## src/rtl/display_scan_ctrl.sv

```systemverilog
// Time-multiplexed scan controller for common-anode 7-segment digits sharing one hex decoder.
// Optional leading-zero blanking is enabled by defining DISP_LZB_EN.
module display_scan_ctrl #(
    parameter int DIGITS  = 4,
    parameter int CLK_DIV = 50000,
    parameter int GAP_CYC = 2
) (
    input  logic                  clk,
    input  logic                  rst,
    input  logic                  load,
    input  logic [4*DIGITS-1:0]   value,
    output logic [3:0]            data,
    output logic                  blank,
    output logic [DIGITS-1:0]     digit_en,
    output logic                  pending,
    output logic                  frame_done
);

    localparam int CNT_MAX = (CLK_DIV > GAP_CYC) ? CLK_DIV : GAP_CYC;
    localparam int CNTW    = (CNT_MAX > 1) ? $clog2(CNT_MAX) : 1;
    localparam int IDXW    = $clog2(DIGITS);

    localparam logic [CNTW-1:0] SCAN_LAST = CNTW'(CLK_DIV - 1);
    localparam logic [CNTW-1:0] GAP_LAST  = CNTW'(GAP_CYC - 1);
    localparam logic [IDXW-1:0] IDX_LAST  = IDXW'(DIGITS - 1);

    typedef enum logic [1:0] {
        ST_START,
        ST_SCAN,
        ST_GAP
    } state_t;

    state_t                state_reg, state_next;
    logic [IDXW-1:0]       idx_reg, idx_next;
    logic [CNTW-1:0]       cnt_reg, cnt_next;
    logic [4*DIGITS-1:0]   shown_reg;
    logic [4*DIGITS-1:0]   shadow_reg;
    logic                  pending_reg;
    logic                  commit;
    logic                  dark;

    logic [3:0] nib [DIGITS];

    generate
        for (genvar gi = 0; gi < DIGITS; gi++) begin : g_nib
            assign nib[gi] = shown_reg[4*gi +: 4];
        end
    endgenerate

`ifdef DISP_LZB_EN
    // A digit goes dark when it and every more-significant nibble are zero; digit 0 never does.
    logic [DIGITS-1:0] lz_dark;
    generate
        for (genvar gi = 0; gi < DIGITS; gi++) begin : g_lzb
            if (gi == 0) begin : g_first
                assign lz_dark[gi] = 1'b0;
            end else begin : g_upper
                assign lz_dark[gi] = ~|shown_reg[4*DIGITS-1:4*gi];
            end
        end
    endgenerate
    assign dark = lz_dark[idx_reg];
`else
    assign dark = 1'b0;
`endif

    always_comb begin
        state_next = state_reg;
        idx_next   = idx_reg;
        cnt_next   = cnt_reg;
        commit     = 1'b0;
        frame_done = 1'b0;
        digit_en   = '1;
        blank      = 1'b1;
        data       = 4'h0;
        case (state_reg)
            ST_START: begin
                commit     = 1'b1;
                idx_next   = '0;
                cnt_next   = '0;
                state_next = ST_SCAN;
            end
            ST_SCAN: begin
                if (!dark) begin
                    digit_en = ~(DIGITS'(1) << idx_reg);
                    blank    = 1'b0;
                    data     = nib[idx_reg];
                end
                if (cnt_reg == SCAN_LAST) begin
                    cnt_next   = '0;
                    state_next = ST_GAP;
                end else begin
                    cnt_next = cnt_reg + 1'b1;
                end
            end
            ST_GAP: begin
                if (cnt_reg == GAP_LAST) begin
                    cnt_next   = '0;
                    state_next = ST_SCAN;
                    if (idx_reg == IDX_LAST) begin
                        frame_done = 1'b1;
                        commit     = 1'b1;
                        idx_next   = '0;
                    end else begin
                        idx_next = idx_reg + 1'b1;
                    end
                end else begin
                    cnt_next = cnt_reg + 1'b1;
                end
            end
            default: state_next = ST_START;
        endcase
    end

    // A load coinciding with a commit lands in the shadow after the old shadow is committed.
    always_ff @(posedge clk or posedge rst) begin
        if (rst) begin
            state_reg   <= ST_START;
            idx_reg     <= '0;
            cnt_reg     <= '0;
            shown_reg   <= '0;
            shadow_reg  <= '0;
            pending_reg <= 1'b0;
        end else begin
            state_reg <= state_next;
            idx_reg   <= idx_next;
            cnt_reg   <= cnt_next;
            if (commit && pending_reg) begin
                shown_reg <= shadow_reg;
            end
            if (load) begin
                shadow_reg  <= value;
                pending_reg <= 1'b1;
            end else if (commit) begin
                pending_reg <= 1'b0;
            end
        end
    end

    assign pending = pending_reg;

endmodule

```

## config.mk

```make
export PLATFORM = ihp-sg13g2
export DESIGN_NAME = display_scan_ctrl
export DESIGN_NICKNAME = d
export VERILOG_FILES = /design/src/rtl/display_scan_ctrl.sv
export SDC_FILE = /design/constraint.sdc
export NUM_CORES = 1
export LEC_CHECK = 0
export BUFFER_PORTS_ARGS = -buffer_cell sg13g2_buf_4
export CAP_MARGIN = 15
export CORE_UTILIZATION = 50
export DETAILED_ROUTE_END_ITERATION = 6
export GPL_TIMING_DRIVEN = 0
export PLACE_DENSITY = 0.72
export SLEW_MARGIN = 10
export SYNTH_ARGS = -nofsm -noshare
export SYNTH_HDL_FRONTEND = slang
export SYNTH_SLANG_ARGS = --single-unit
```

## constraint.sdc

```tcl
create_clock -name clk -period 1.71 [get_ports clk]
set_input_delay 0.0855 -clock clk [delete_from_list [all_inputs] [get_ports clk]]
set_output_delay 0.0855 -clock clk [all_outputs]
set_load 0.05 [all_outputs]
```

==> results of run 1 <==
worst max-delay path, delay by kind of cell, from the launching register on:
kind,cells,cell delay (ps)
AOI/OAI and AO/OA,1,70
muxes,1,150
DFF,1,220
buffers and inverters,3,370
and+or+nand+nor,3,680
cell families after synthesis:
logic type / Yosys count
simple gates: 93
compound gates: 30
buf+inv: 26
flops: 53
xor+xnor: 4
mux: 37
layout by cell type, fill, tap and decap left out:
| cell | n |
|---|---|
| dfrbpq_1 | 53 |
| buf_4 | 38 |
| mux2_1 | 33 |
| buf_1 | 32 |
| a21oi_1 | 15 |
| nand3_1 | 15 |
| nand2_1 | 15 |
| nor2_1 | 14 |
| inv_1 | 13 |
| and2_1 | 10 |
| nand4_1 | 10 |
| nor3_1 | 9 |
| o21ai_1 | 8 |
| a22oi_1 | 5 |
| buf_2 | 4 |
| nor4_1 | 4 |
| mux4_1 | 4 |
| nor2b_1 | 3 |
| or2_1 | 3 |
| nand2b_1 | 3 |
| and4_1 | 2 |
| a221oi_1 | 2 |
| xnor2_1 | 2 |
| xor2_1 | 2 |
| nor3_2 | 1 |
| or4_1 | 1 |
| nor4_2 | 1 |
| and4_2 | 1 |
| buf_16 | 1 |
| and3_1 | 1 |
cell usage after synthesis, drive strengths merged:
master  number  area share, %
dfrbpq      53             54
mux2        33             13
buf         16            3.5
a21oi       15            2.9
nand2       15            2.3
nand3       15            2.9
nor2        14            2.1
and2        10            1.9
inv         10            1.1
nand4       10            2.3
nor3        10            1.9
o21ai        8            1.5
a22oi        5            1.1
nor4         5            1.4
mux4         4            3.2
and4         3           0.95
nand2b       3           0.57
nor2b        3           0.57
or2          3           0.57
a221oi       2           0.61
xnor2        2           0.61
xor2         2           0.61
and3         1           0.27
or4          1           0.30
through the flow:
step	utilization (%)	TNS (ps)	power (mW)	hold slack (ps)	setup slack, ps
4_1_cts	59.5	0	2.29	34.1	73.5
5_1_grt	59.7	0	2.34	20.3	3.53
3_3_place_gp	56.3	0	1.83	279	82.1
2_1_floorplan	-	0	1.80	215	438
3_5_place_dp	57.9	-933	1.84	280	-119
6_report	59.7	0	2.27	46.6	105
repair_timing:
| action | CTS | global route |
|---|---|---|
| setup endpoints to repair | 8 | 8 |
| gates resized for setup | 2 | 1 |
| cloned | 0 | 0 |
| hold buffers | 0 | 0 |
| setup buffers | 0 | 1 |
| pin swaps | 0 | 1 |
metal layers:
metal / GRT usage [%] / vias to the layer above / routed length, um
Metal1: - / 1041 / -
Metal2: 18.3 / 915 / 4580
Metal3: 10.5 / 47 / 3600
Metal4: 0 / 0 / 255
Metal5: 0 / - / 0
power groups by stage:
stage | Clock, mW | Sequential [mW] | Combinational [mW]
floorplan | 0 | 1.74 | 0.0570
global placement | 0 | 1.75 | 0.0891
detailed placement | 0 | 1.74 | 0.0978
CTS | 0.473 | 1.72 | 0.0983
global route | 0.517 | 1.72 | 0.105
finish | 0.457 | 1.72 | 0.0964
final timing paths:
path                                            start                          to  slack [ps]  cells past startpoint
min reg2reg                shadow_reg[12]$_DFFE_PP0P_   shown_reg[12]$_DFFE_PP0P_         320                      1
max in group asynchronous                         rst     cnt_reg[14]$_DFFE_PP0P_        1050                      5
max reg2reg                   cnt_reg[10]$_DFFE_PP0P_    shown_reg[5]$_DFFE_PP0P_         110                      8
min                                         value[14]  shadow_reg[14]$_DFFE_PP0P_          50                      2
max                           cnt_reg[10]$_DFFE_PP0P_    shown_reg[5]$_DFFE_PP0P_         110                      8
min in group asynchronous                         rst    shown_reg[8]$_DFFE_PP0P_         330                      4
cell type report:
type / count / area, um2
clock buffer: 9 / 131
inverter: 10 / 54.4
fill: 458 / 3710
buffer: 16 / 165
clock inverter: 3 / 16.3
sequential: 53 / 2600
timing repair buffer: 50 / 570
multi-input combinational: 164 / 1970
==> flow_summary.toml, run 1 <==
[layout]
drive_above_1_share_pct = 15.1
final_cell_count_no_fill = 305
nNetsFinal = 323
antenna_cells = 0
syn2layout_area_growth_pct = 15.2
fin_area_mm2 = 0.00550

[clocking]
clockBufferDepth = 2
clkTransAtPathRegs_ps = 50
cts_inserted_buffers = 9
cts_htree_levels = 3
clock_latency_ps = 230
cts_root_buf = "buf_4"
cts_tree = "done"
cts_sinks = 53

[timing]
setup_violations = 0
min_period_over_period_pct = 93.9
hold_viol = 0
finalCriticalPeriod_ps = 1600
relSlewSlack_pct = 86.7
finalClockSkew_ps = 8.77
final_max_slew_viol_count = 0
fanout_violations = 0
rsz0062_at_grt = "false"
clock.fmax_ghz = 0.623
tightest_slew_ps = 333

[synth]
synth_compound_area_share_pct = 6.12
synth-xor-area-share_pct = 1.22
synth_comb_area_leader = "simple AND/OR/NAND/NOR gates"
synth_nets = 262
yosysWarnings = 1
synthesis.area_mm2 = 0.00477
postSynthAreaPerCell_um2 = 19.6
synth_cell_type_count = 29
synth_simple_gate_area_share_pct = 17.9
syn_inst = 243
ys_ff_latch = 53
ys_seq_area_share_pct = 54.4
synth.area.mux_share_pct = 15.7

[flow_run]
maxCapViolCount = 0

[drt]
routedWlPerCell_um = 27.7
via_per_inst = 6.57
antenna_left = 0
wl_um = 8440
vias = 2003
drc_errors = 0
drt_iter0_markers = 141
first_pass_iters = 4

[global_routing]
grt_max_degree = 9
grt_overflow_total = 0
grt_pass1_vias = 2094
grt_antenna_before_repair = 0
grt_usage_pct = 6.95
grt_pass1_wl_um = 13700

[placement]
dp_cells = 292
placed_area_mm2 = 0.00533
port_buffers = 28
dp_hpwl_um = 6490
place_congestion = 0.487

[pwr]
power.share.clock_pct = 20.1
power_density_mw_per_mm2 = 414
share_comb_of_total_power_pct = 4.2
leakage_nw = 268
vdd_drop_max_mv = 4.22
p_seq_share_pct = 75.7
p_int_mw = 1.96
p_sw_mw = 0.312
p_sw_share_pct = 13.7

[critical_path]
critical_path.endpoint_type = "flop"
slowest_stage = "and4_2"
critPathArrivalTime_ps = 1710
max_stage_delay_ps = 280
critPathMaxFanout = 8
crit_path_cell_trace = "or4_1 > nor4_2 > and4_2 > a22oi_1 > buf_4 > buf_16 > buf_2 > mux2_1"
criticalPathCategory = "flop to flop"
required_ps = 1820
critPathLaunchType = "flop"

[min_path]
hold_path.class = "primary input to flop"

[floorplan]
die_w_um = 133
coreArea_mm2 = 0.00921
die-area_mm2 = 0.0176
taps = 0
num_rows = 25
die_y_um = 133
io_pins = 30
start_util_pct = 51.8

[status]
status = "complete, no violations"
Note: power is estimated with default switching activity, not from simulation.
==> inputs of run 2 (changes only) <==
--- a/config.mk
+++ b/config.mk
@@ -7,10 +7,11 @@
 export LEC_CHECK = 0
 export BUFFER_PORTS_ARGS = -buffer_cell sg13g2_buf_4
 export CAP_MARGIN = 15
-export CORE_UTILIZATION = 50
+export CORE_UTILIZATION = 45
 export DETAILED_ROUTE_END_ITERATION = 6
 export GPL_TIMING_DRIVEN = 0
-export PLACE_DENSITY = 0.72
+export PLACE_DENSITY = 0.65
+export SETUP_SLACK_MARGIN = 0.2
 export SLEW_MARGIN = 10
 export SYNTH_ARGS = -nofsm -noshare
 export SYNTH_HDL_FRONTEND = slang
==> run 2 against run 1 <==
Compared with the run above: power grew 0.27%; final area grew 2.2%; clock power rose by 1%; sequential power about the same; non-clock buffer count grew 5; largest power group unchanged; highest routed layer unchanged.
==> flow_summary.toml, run 2 (synthesis results as in run 1) <==
[layout]
final_cell_mix = "dfrbpq_1, buf_4, mux2_1, buf_1"
fin_area_mm2 = 0.00562
drive_above_1_share_pct = 19.0
final_common_cell = "dfrbpq_1"
nNetsFinal = 328
syn2layout_area_growth_pct = 17.7
fillerInstances = 545
antenna_cells = 0

[pwr]
power.total_mw = 2.28
power_density_mw_per_mm2 = 406
leakage_nw = 314
vdd_drop_max_mv = 3.41

[drt]
wl_um = 8700
routedWlPerCell_um = 28.1
drt_iter0_markers = 201
vias = 1979
wl_metal3_um = 3890
drc_errors = 0
first_pass_iters = 4
via_per_inst = 6.38
antenna_left = 0
metal2_length_um = 4630
dr_wl_metal4_um = 177

[timing]
clock.fmax_ghz = 0.693
finalClockSkew_ps = 9.82
tns_ps = 0
fanout_violations = 0
finalCriticalPeriod_ps = 1440
final_max_slew_viol_count = 0
min_period_over_period_pct = 84.3
tightest_slew_ps = 357
relSlewSlack_pct = 85.7
setup_violations = 0
hold_viol = 0
rsz0062_at_grt = "true"

[min_path]
hold_path.class = "primary input to flop"

[clocking]
clockBufferDepth = 2
cts_htree_levels = 3
clock_latency_ps = 240
clkTransAtPathRegs_ps = 50
cts_tree = "done"
cts_root_buf = "buf_4"
cts_inserted_buffers = 9
cts_sinks = 53

[placement]
place_congestion = 0.481
placed_area_mm2 = 0.00533
port_buffers = 28
dp_hpwl_um = 6550

[critical_path]
critPathLaunchType = "flop"
critical_path.endpoint_type = "output pin"
required_ps = 1620
criticalPathCategory = "flop to output pin"
critPathArrivalTime_ps = 1360
critPathMaxFanout = 4

[global_routing]
grt_pass1_wl_um = 13900
grt_pass1_vias = 2111
grt_usage_pct = 6.52
grt_max_degree = 9
grt_antenna_before_repair = 0
grt_overflow_total = 0

[floorplan]
taps = 0
num_rows = 26
start_util_pct = 47.3
die_y_um = 138
io_pins = 30
die-area_mm2 = 0.0190
die_w_um = 138
coreArea_mm2 = 0.0101

[flow_run]
maxCapViolCount = 0

[status]
status = "complete, no violations"
run 2: changes by cell type in the layout (fill, tap and decap cells not counted):
cell | before | now
nor4_2 | 1 | 2
dfrbpq_1 | 53 | 49
buf_1 | 32 | 30
inv_1 | 13 | 12
buf_4 | 38 | 37
buf_8 | 0 | 4
inv_2 | 0 | 1
buf_2 | 4 | 8
nor4_1 | 4 | 3
dfrbpq_2 | 0 | 4
run 2: power by group:
part | internal [mW] | switching, mW
registers | 1.70 | 0.0166
logic | 0.0574 | 0.0390
clock network | 0.200 | 0.263
total | 1.96 | 0.318
run 2: cell type report:
class                           instances  area, um2  area share (%)
Sequential cell                        53       2600            46.3
Multi-Input combinational cell        164       1980            35.2
Timing Repair Buffer                   55        660            11.8
Buffer                                 16        176            3.13
Clock buffer                            9        131            2.32
Inverter                               10       56.2            1.00
Clock inverter                          3       16.3           0.291
run 2: final timing paths:
| kind | cells past startpoint | start | slack (ps) | end |
|---|---|---|---|---|
| worst max-delay path | 6 | cnt_reg[11]$_DFFE_PP0P_ | 270 | frame_done |
| worst min-delay path | 2 | value[11] | 40 | shadow_reg[11]$_DFFE_PP0P_ |
| worst max register to register | 8 | cnt_reg[11]$_DFFE_PP0P_ | 280 | shown_reg[3]$_DFFE_PP0P_ |
| worst min register to register | 1 | shadow_reg[6]$_DFFE_PP0P_ | 320 | shown_reg[6]$_DFFE_PP0P_ |
| max in group asynchronous | 5 | rst | 860 | shadow_reg[0]$_DFFE_PP0P_ |
| min in group asynchronous | 3 | rst | 270 | state_reg[1]$_DFFE_PP0P_ |
run 2: stage by stage:
stage	utilization, %	setup slack [ps]	instances	hold slack, ps
2_1_floorplan	-	438	243	215
3_3_place_gp	51.3	84.3	271	279
3_5_place_dp	52.7	-95.2	291	280
4_1_cts	55.1	198	307	27.1
5_1_grt	55.7	176	310	7.47
6_report	55.7	268	310	40.5
run 2: metal layers:
metal   vias to the layer above  track usage (%)  part of all wire (%)
Metal1                     1048                -                     -
Metal2                      901             16.9                    53
Metal4                        0                0                   2.0
Metal3                       30             10.1                    45
Metal5                        -                0                     0
run 2: critical path, stage by stage, from the launching register on:
cell,delay (ps)
dfrbpq_2,190
or4_1,210
nor4_2,160
and4_2,250
buf_8,90
and3_1,120
buf_8,100
run 2: repair_timing:
action                     in CTS  in global routing
resized for setup              12                  7
setup buffers                   4                  3
pin swaps                       4                  5
cloned                          0                  0
setup endpoints to repair      15                 22
hold buffers                    0                  0
==> inputs of run 3 (changes only) <==
--- a/config.mk
+++ b/config.mk
@@ -5,12 +5,13 @@
 export SDC_FILE = /design/constraint.sdc
 export NUM_CORES = 1
 export LEC_CHECK = 0
+export ABC_AREA = 1
 export BUFFER_PORTS_ARGS = -buffer_cell sg13g2_buf_4
 export CAP_MARGIN = 15
 export CORE_UTILIZATION = 45
 export DETAILED_ROUTE_END_ITERATION = 6
 export GPL_TIMING_DRIVEN = 0
-export PLACE_DENSITY = 0.65
+export PLACE_DENSITY = 0.66
 export SETUP_SLACK_MARGIN = 0.2
 export SLEW_MARGIN = 10
 export SYNTH_ARGS = -nofsm -noshare
==> constraint.sdc (replaced) <==
create_clock -name clk -period 1.4 [get_ports clk]
set_input_delay 0.07 -clock clk [delete_from_list [all_inputs] [get_ports clk]]
set_output_delay 0.07 -clock clk [all_outputs]
set_load 0.05 [all_outputs]
==> run 3 against run 2 <==
Compared with the run above: sequential share of layout area is 1.4 points lower; cell count is 18% higher; clock power is 21% higher; register-to-register slack worse by 150 ps; flip-flop and latch count stayed put; wire length is 7.1% lower; clock skew is 3.5 ps higher; count of clock-buffer cells in the layout stayed put; largest cell class unchanged; largest power group unchanged.
==> flow_summary.toml, run 3 <==
[synth]
syn_inst = 271
synth_area_leaders = "dfrbpq_1, nand2_1, mux2_1, nand3_1, nor2_1"
ys_top_cells_by_count = "nand2_1, dfrbpq_1, nand3_1"
synthFlopType = "dfrbpq_1"
ys_ff_latch = 53
postSynthAreaPerCell_um2 = 16.9
synth.largest_area_cell = "dfrbpq_1"
yosysWarnings = 1
synth_top_area_share_pct = 56.8
synth_cell_type_count = 24
synth_most_common_cell = "nand2_1"
ys_seq_area_share_pct = 56.8
synthesis.area_mm2 = 0.00457
synth_nets = 290

[clocking]
cts_tree = "done"
cts_htree_levels = 3
clkTransAtPathRegs_ps = 60
cts_root_buf = "buf_4"
clock_latency_ps = 240
cts_sinks = 53
clockBufferDepth = 2
cts_inserted_buffers = 9

[critical_path]
path_buf_inv = 6
critical_path.endpoint_type = "flop"
crit_path_cell_trace = "nor2_2 > nand3_1 > nor2_2 > nand3_1 > buf_4 > nand2_2 > buf_1 > buf_1 > buf_1 > buf_1 > buf_1 > nand3_1 > nand2_1"
slowest_stage = "dfrbpq_2"
required_ps = 1530
critPathMaxFanout = 3
critPathLaunchType = "flop"
max_stage_delay_ps = 210
criticalPathCategory = "flop to flop"
critPathArrivalTime_ps = 1410
crit_top_cell = "buf_1"
cpLargestDelayFamily = "simple AND/OR/NAND/NOR gates"

[layout]
fillerInstances = 537
antenna_cells = 0
final_common_cell = "nand2_1"
final_util_pct = 59.0
nNetsFinal = 383
syn2layout_area_growth_pct = 27.4
final_cell_count_no_fill = 365
final_cell_mix = "nand2_1, dfrbpq_1, buf_1, buf_4, nand3_1"
drive_above_1_share_pct = 27.4

[timing]
tns_ps = 0
setup_violations = 0
tightest_slew_ps = 242
min_period_over_period_pct = 91.0
whs_ps = 25.4
final_max_slew_viol_count = 0
finalCriticalPeriod_ps = 1270
clock.fmax_ghz = 0.785
fanout_violations = 0
finalClockSkew_ps = 13.3
hold_viol = 0
rsz0062_at_grt = "true"
relSlewSlack_pct = 90.4

[global_routing]
grt_overflow_total = 0
grt_max_degree = 9
grt_pass1_wl_um = 12400
grt_usage_pct = 6.15
grt_antenna_before_repair = 0
grt_pass1_vias = 1978

[drt]
first_pass_iters = 4
dr_wl_metal4_um = 234
drc_errors = 0
routedWlPerCell_um = 22.2
vias = 2040
via_per_inst = 5.59
metal2_length_um = 4610
wl_um = 8090
wl_metal3_um = 3240
drt_iter0_markers = 130
antenna_left = 0

[placement]
place_congestion = 0.477
port_buffers = 28
dp_hpwl_um = 5830
dp_cells = 315

[pwr]
p_int_mw = 2.41
share_comb_of_total_power_pct = 4.9
power.total_mw = 2.81
vdd_drop_max_mv = 6.08
p_sw_share_pct = 14.2
p_sw_mw = 0.400
p_seq_share_pct = 75.1
leakage_nw = 288
power_density_mw_per_mm2 = 483
power.share.clock_pct = 20.0

[floorplan]
die-area_mm2 = 0.0184
start_util_pct = 46.3
die_w_um = 136
io_pins = 30
die_y_um = 136
coreArea_mm2 = 0.00986
taps = 0
num_rows = 26

[flow_run]
maxCapViolCount = 0

[status]
status = "complete, no violations"

[min_path]
hold_path.class = "primary input to flop"
run 3: changes by cell type in the layout (fill, tap and decap cells not counted), sizes merged, moves of 9 or more:
cell / delta
buf: +9
inv: +10
mux2: -17
nand2: +61
nand3: +15
nand4: -10
nor2: +15
run 3: cell type report:
type                       count  area (um2)  share of cell area, %
buffer                         6        76.2                   1.31
clock buffer                   9         131                   2.24
inverter                      20         118                   2.03
sequential                    53        2610                   44.9
clock inverter                 3        16.3                  0.281
timing repair buffer          82         994                   17.1
multi-input combinational    192        1870                   32.1
run 3: what timing repair did:
action | 4_1_cts | 5_1_grt
hold buffers | 0 | 8
endpoints found under the setup margin | 24 | 31
hold endpoints to repair | 0 | 8
setup buffers | 14 | 16
pin swaps | 4 | 11
gates resized for setup | 23 | 27
run 3: path summary, 6_finish.rpt:
| path | cells after the start | start | to | slack (ps) |
|---|---|---|---|---|
| max in group asynchronous | 5 | rst | idx_reg[0]$_DFFE_PP0P_ | 670 |
| worst min-delay path | 2 | value[15] | shadow_reg[15]$_DFFE_PP0P_ | 30 |
| worst max-delay path | 13 | cnt_reg[3]$_DFFE_PP0P_ | shown_reg[11]$_DFFE_PP0P_ | 130 |
| worst min register to register | 2 | shadow_reg[11]$_DFFE_PP0P_ | shown_reg[11]$_DFFE_PP0P_ | 280 |
| worst max register to register | 13 | cnt_reg[3]$_DFFE_PP0P_ | shown_reg[11]$_DFFE_PP0P_ | 130 |
| min in group asynchronous | 4 | rst | shown_reg[13]$_DFFE_PP0P_ | 340 |
run 3: cell families after synthesis:
group,share of synthesized area [%]
AND/OR/NAND/NOR,26.7
flip-flops,56.8
AO/OA/AOI/OAI,5.67
buffers and inverters,3.81
multiplexers,6.35
XOR/XNOR,0.635
run 3: per-layer routing:
metal   up-vias  GRT usage (%)  part of all wire, %
Metal5        -              0                    0
Metal4        0              0                  2.9
Metal3       43           9.08                   40
Metal2      869           16.4                   57
Metal1     1128              -                    -
run 3: power groups by stage:
| stage | Combinational, mW | Clock, mW | Sequential (mW) |
|---|---|---|---|
| 2_1_floorplan | 0.0740 | 0 | 2.13 |
| 3_3_place_gp | 0.115 | 0 | 2.14 |
| 3_5_place_dp | 0.124 | 0 | 2.14 |
| 4_1_cts | 0.124 | 0.575 | 2.11 |
| 5_1_grt | 0.151 | 0.632 | 2.12 |
| 6_report | 0.138 | 0.562 | 2.11 |
run 3: stage by stage:
stage / setup slack, ps / area [um2]
finish: 126 / 5820
floorplan: 210 / 4570
global placement: 127 / 4980
CTS: 197 / 5420
detailed placement: -207 / 5090
global route: 28.7 / 5820
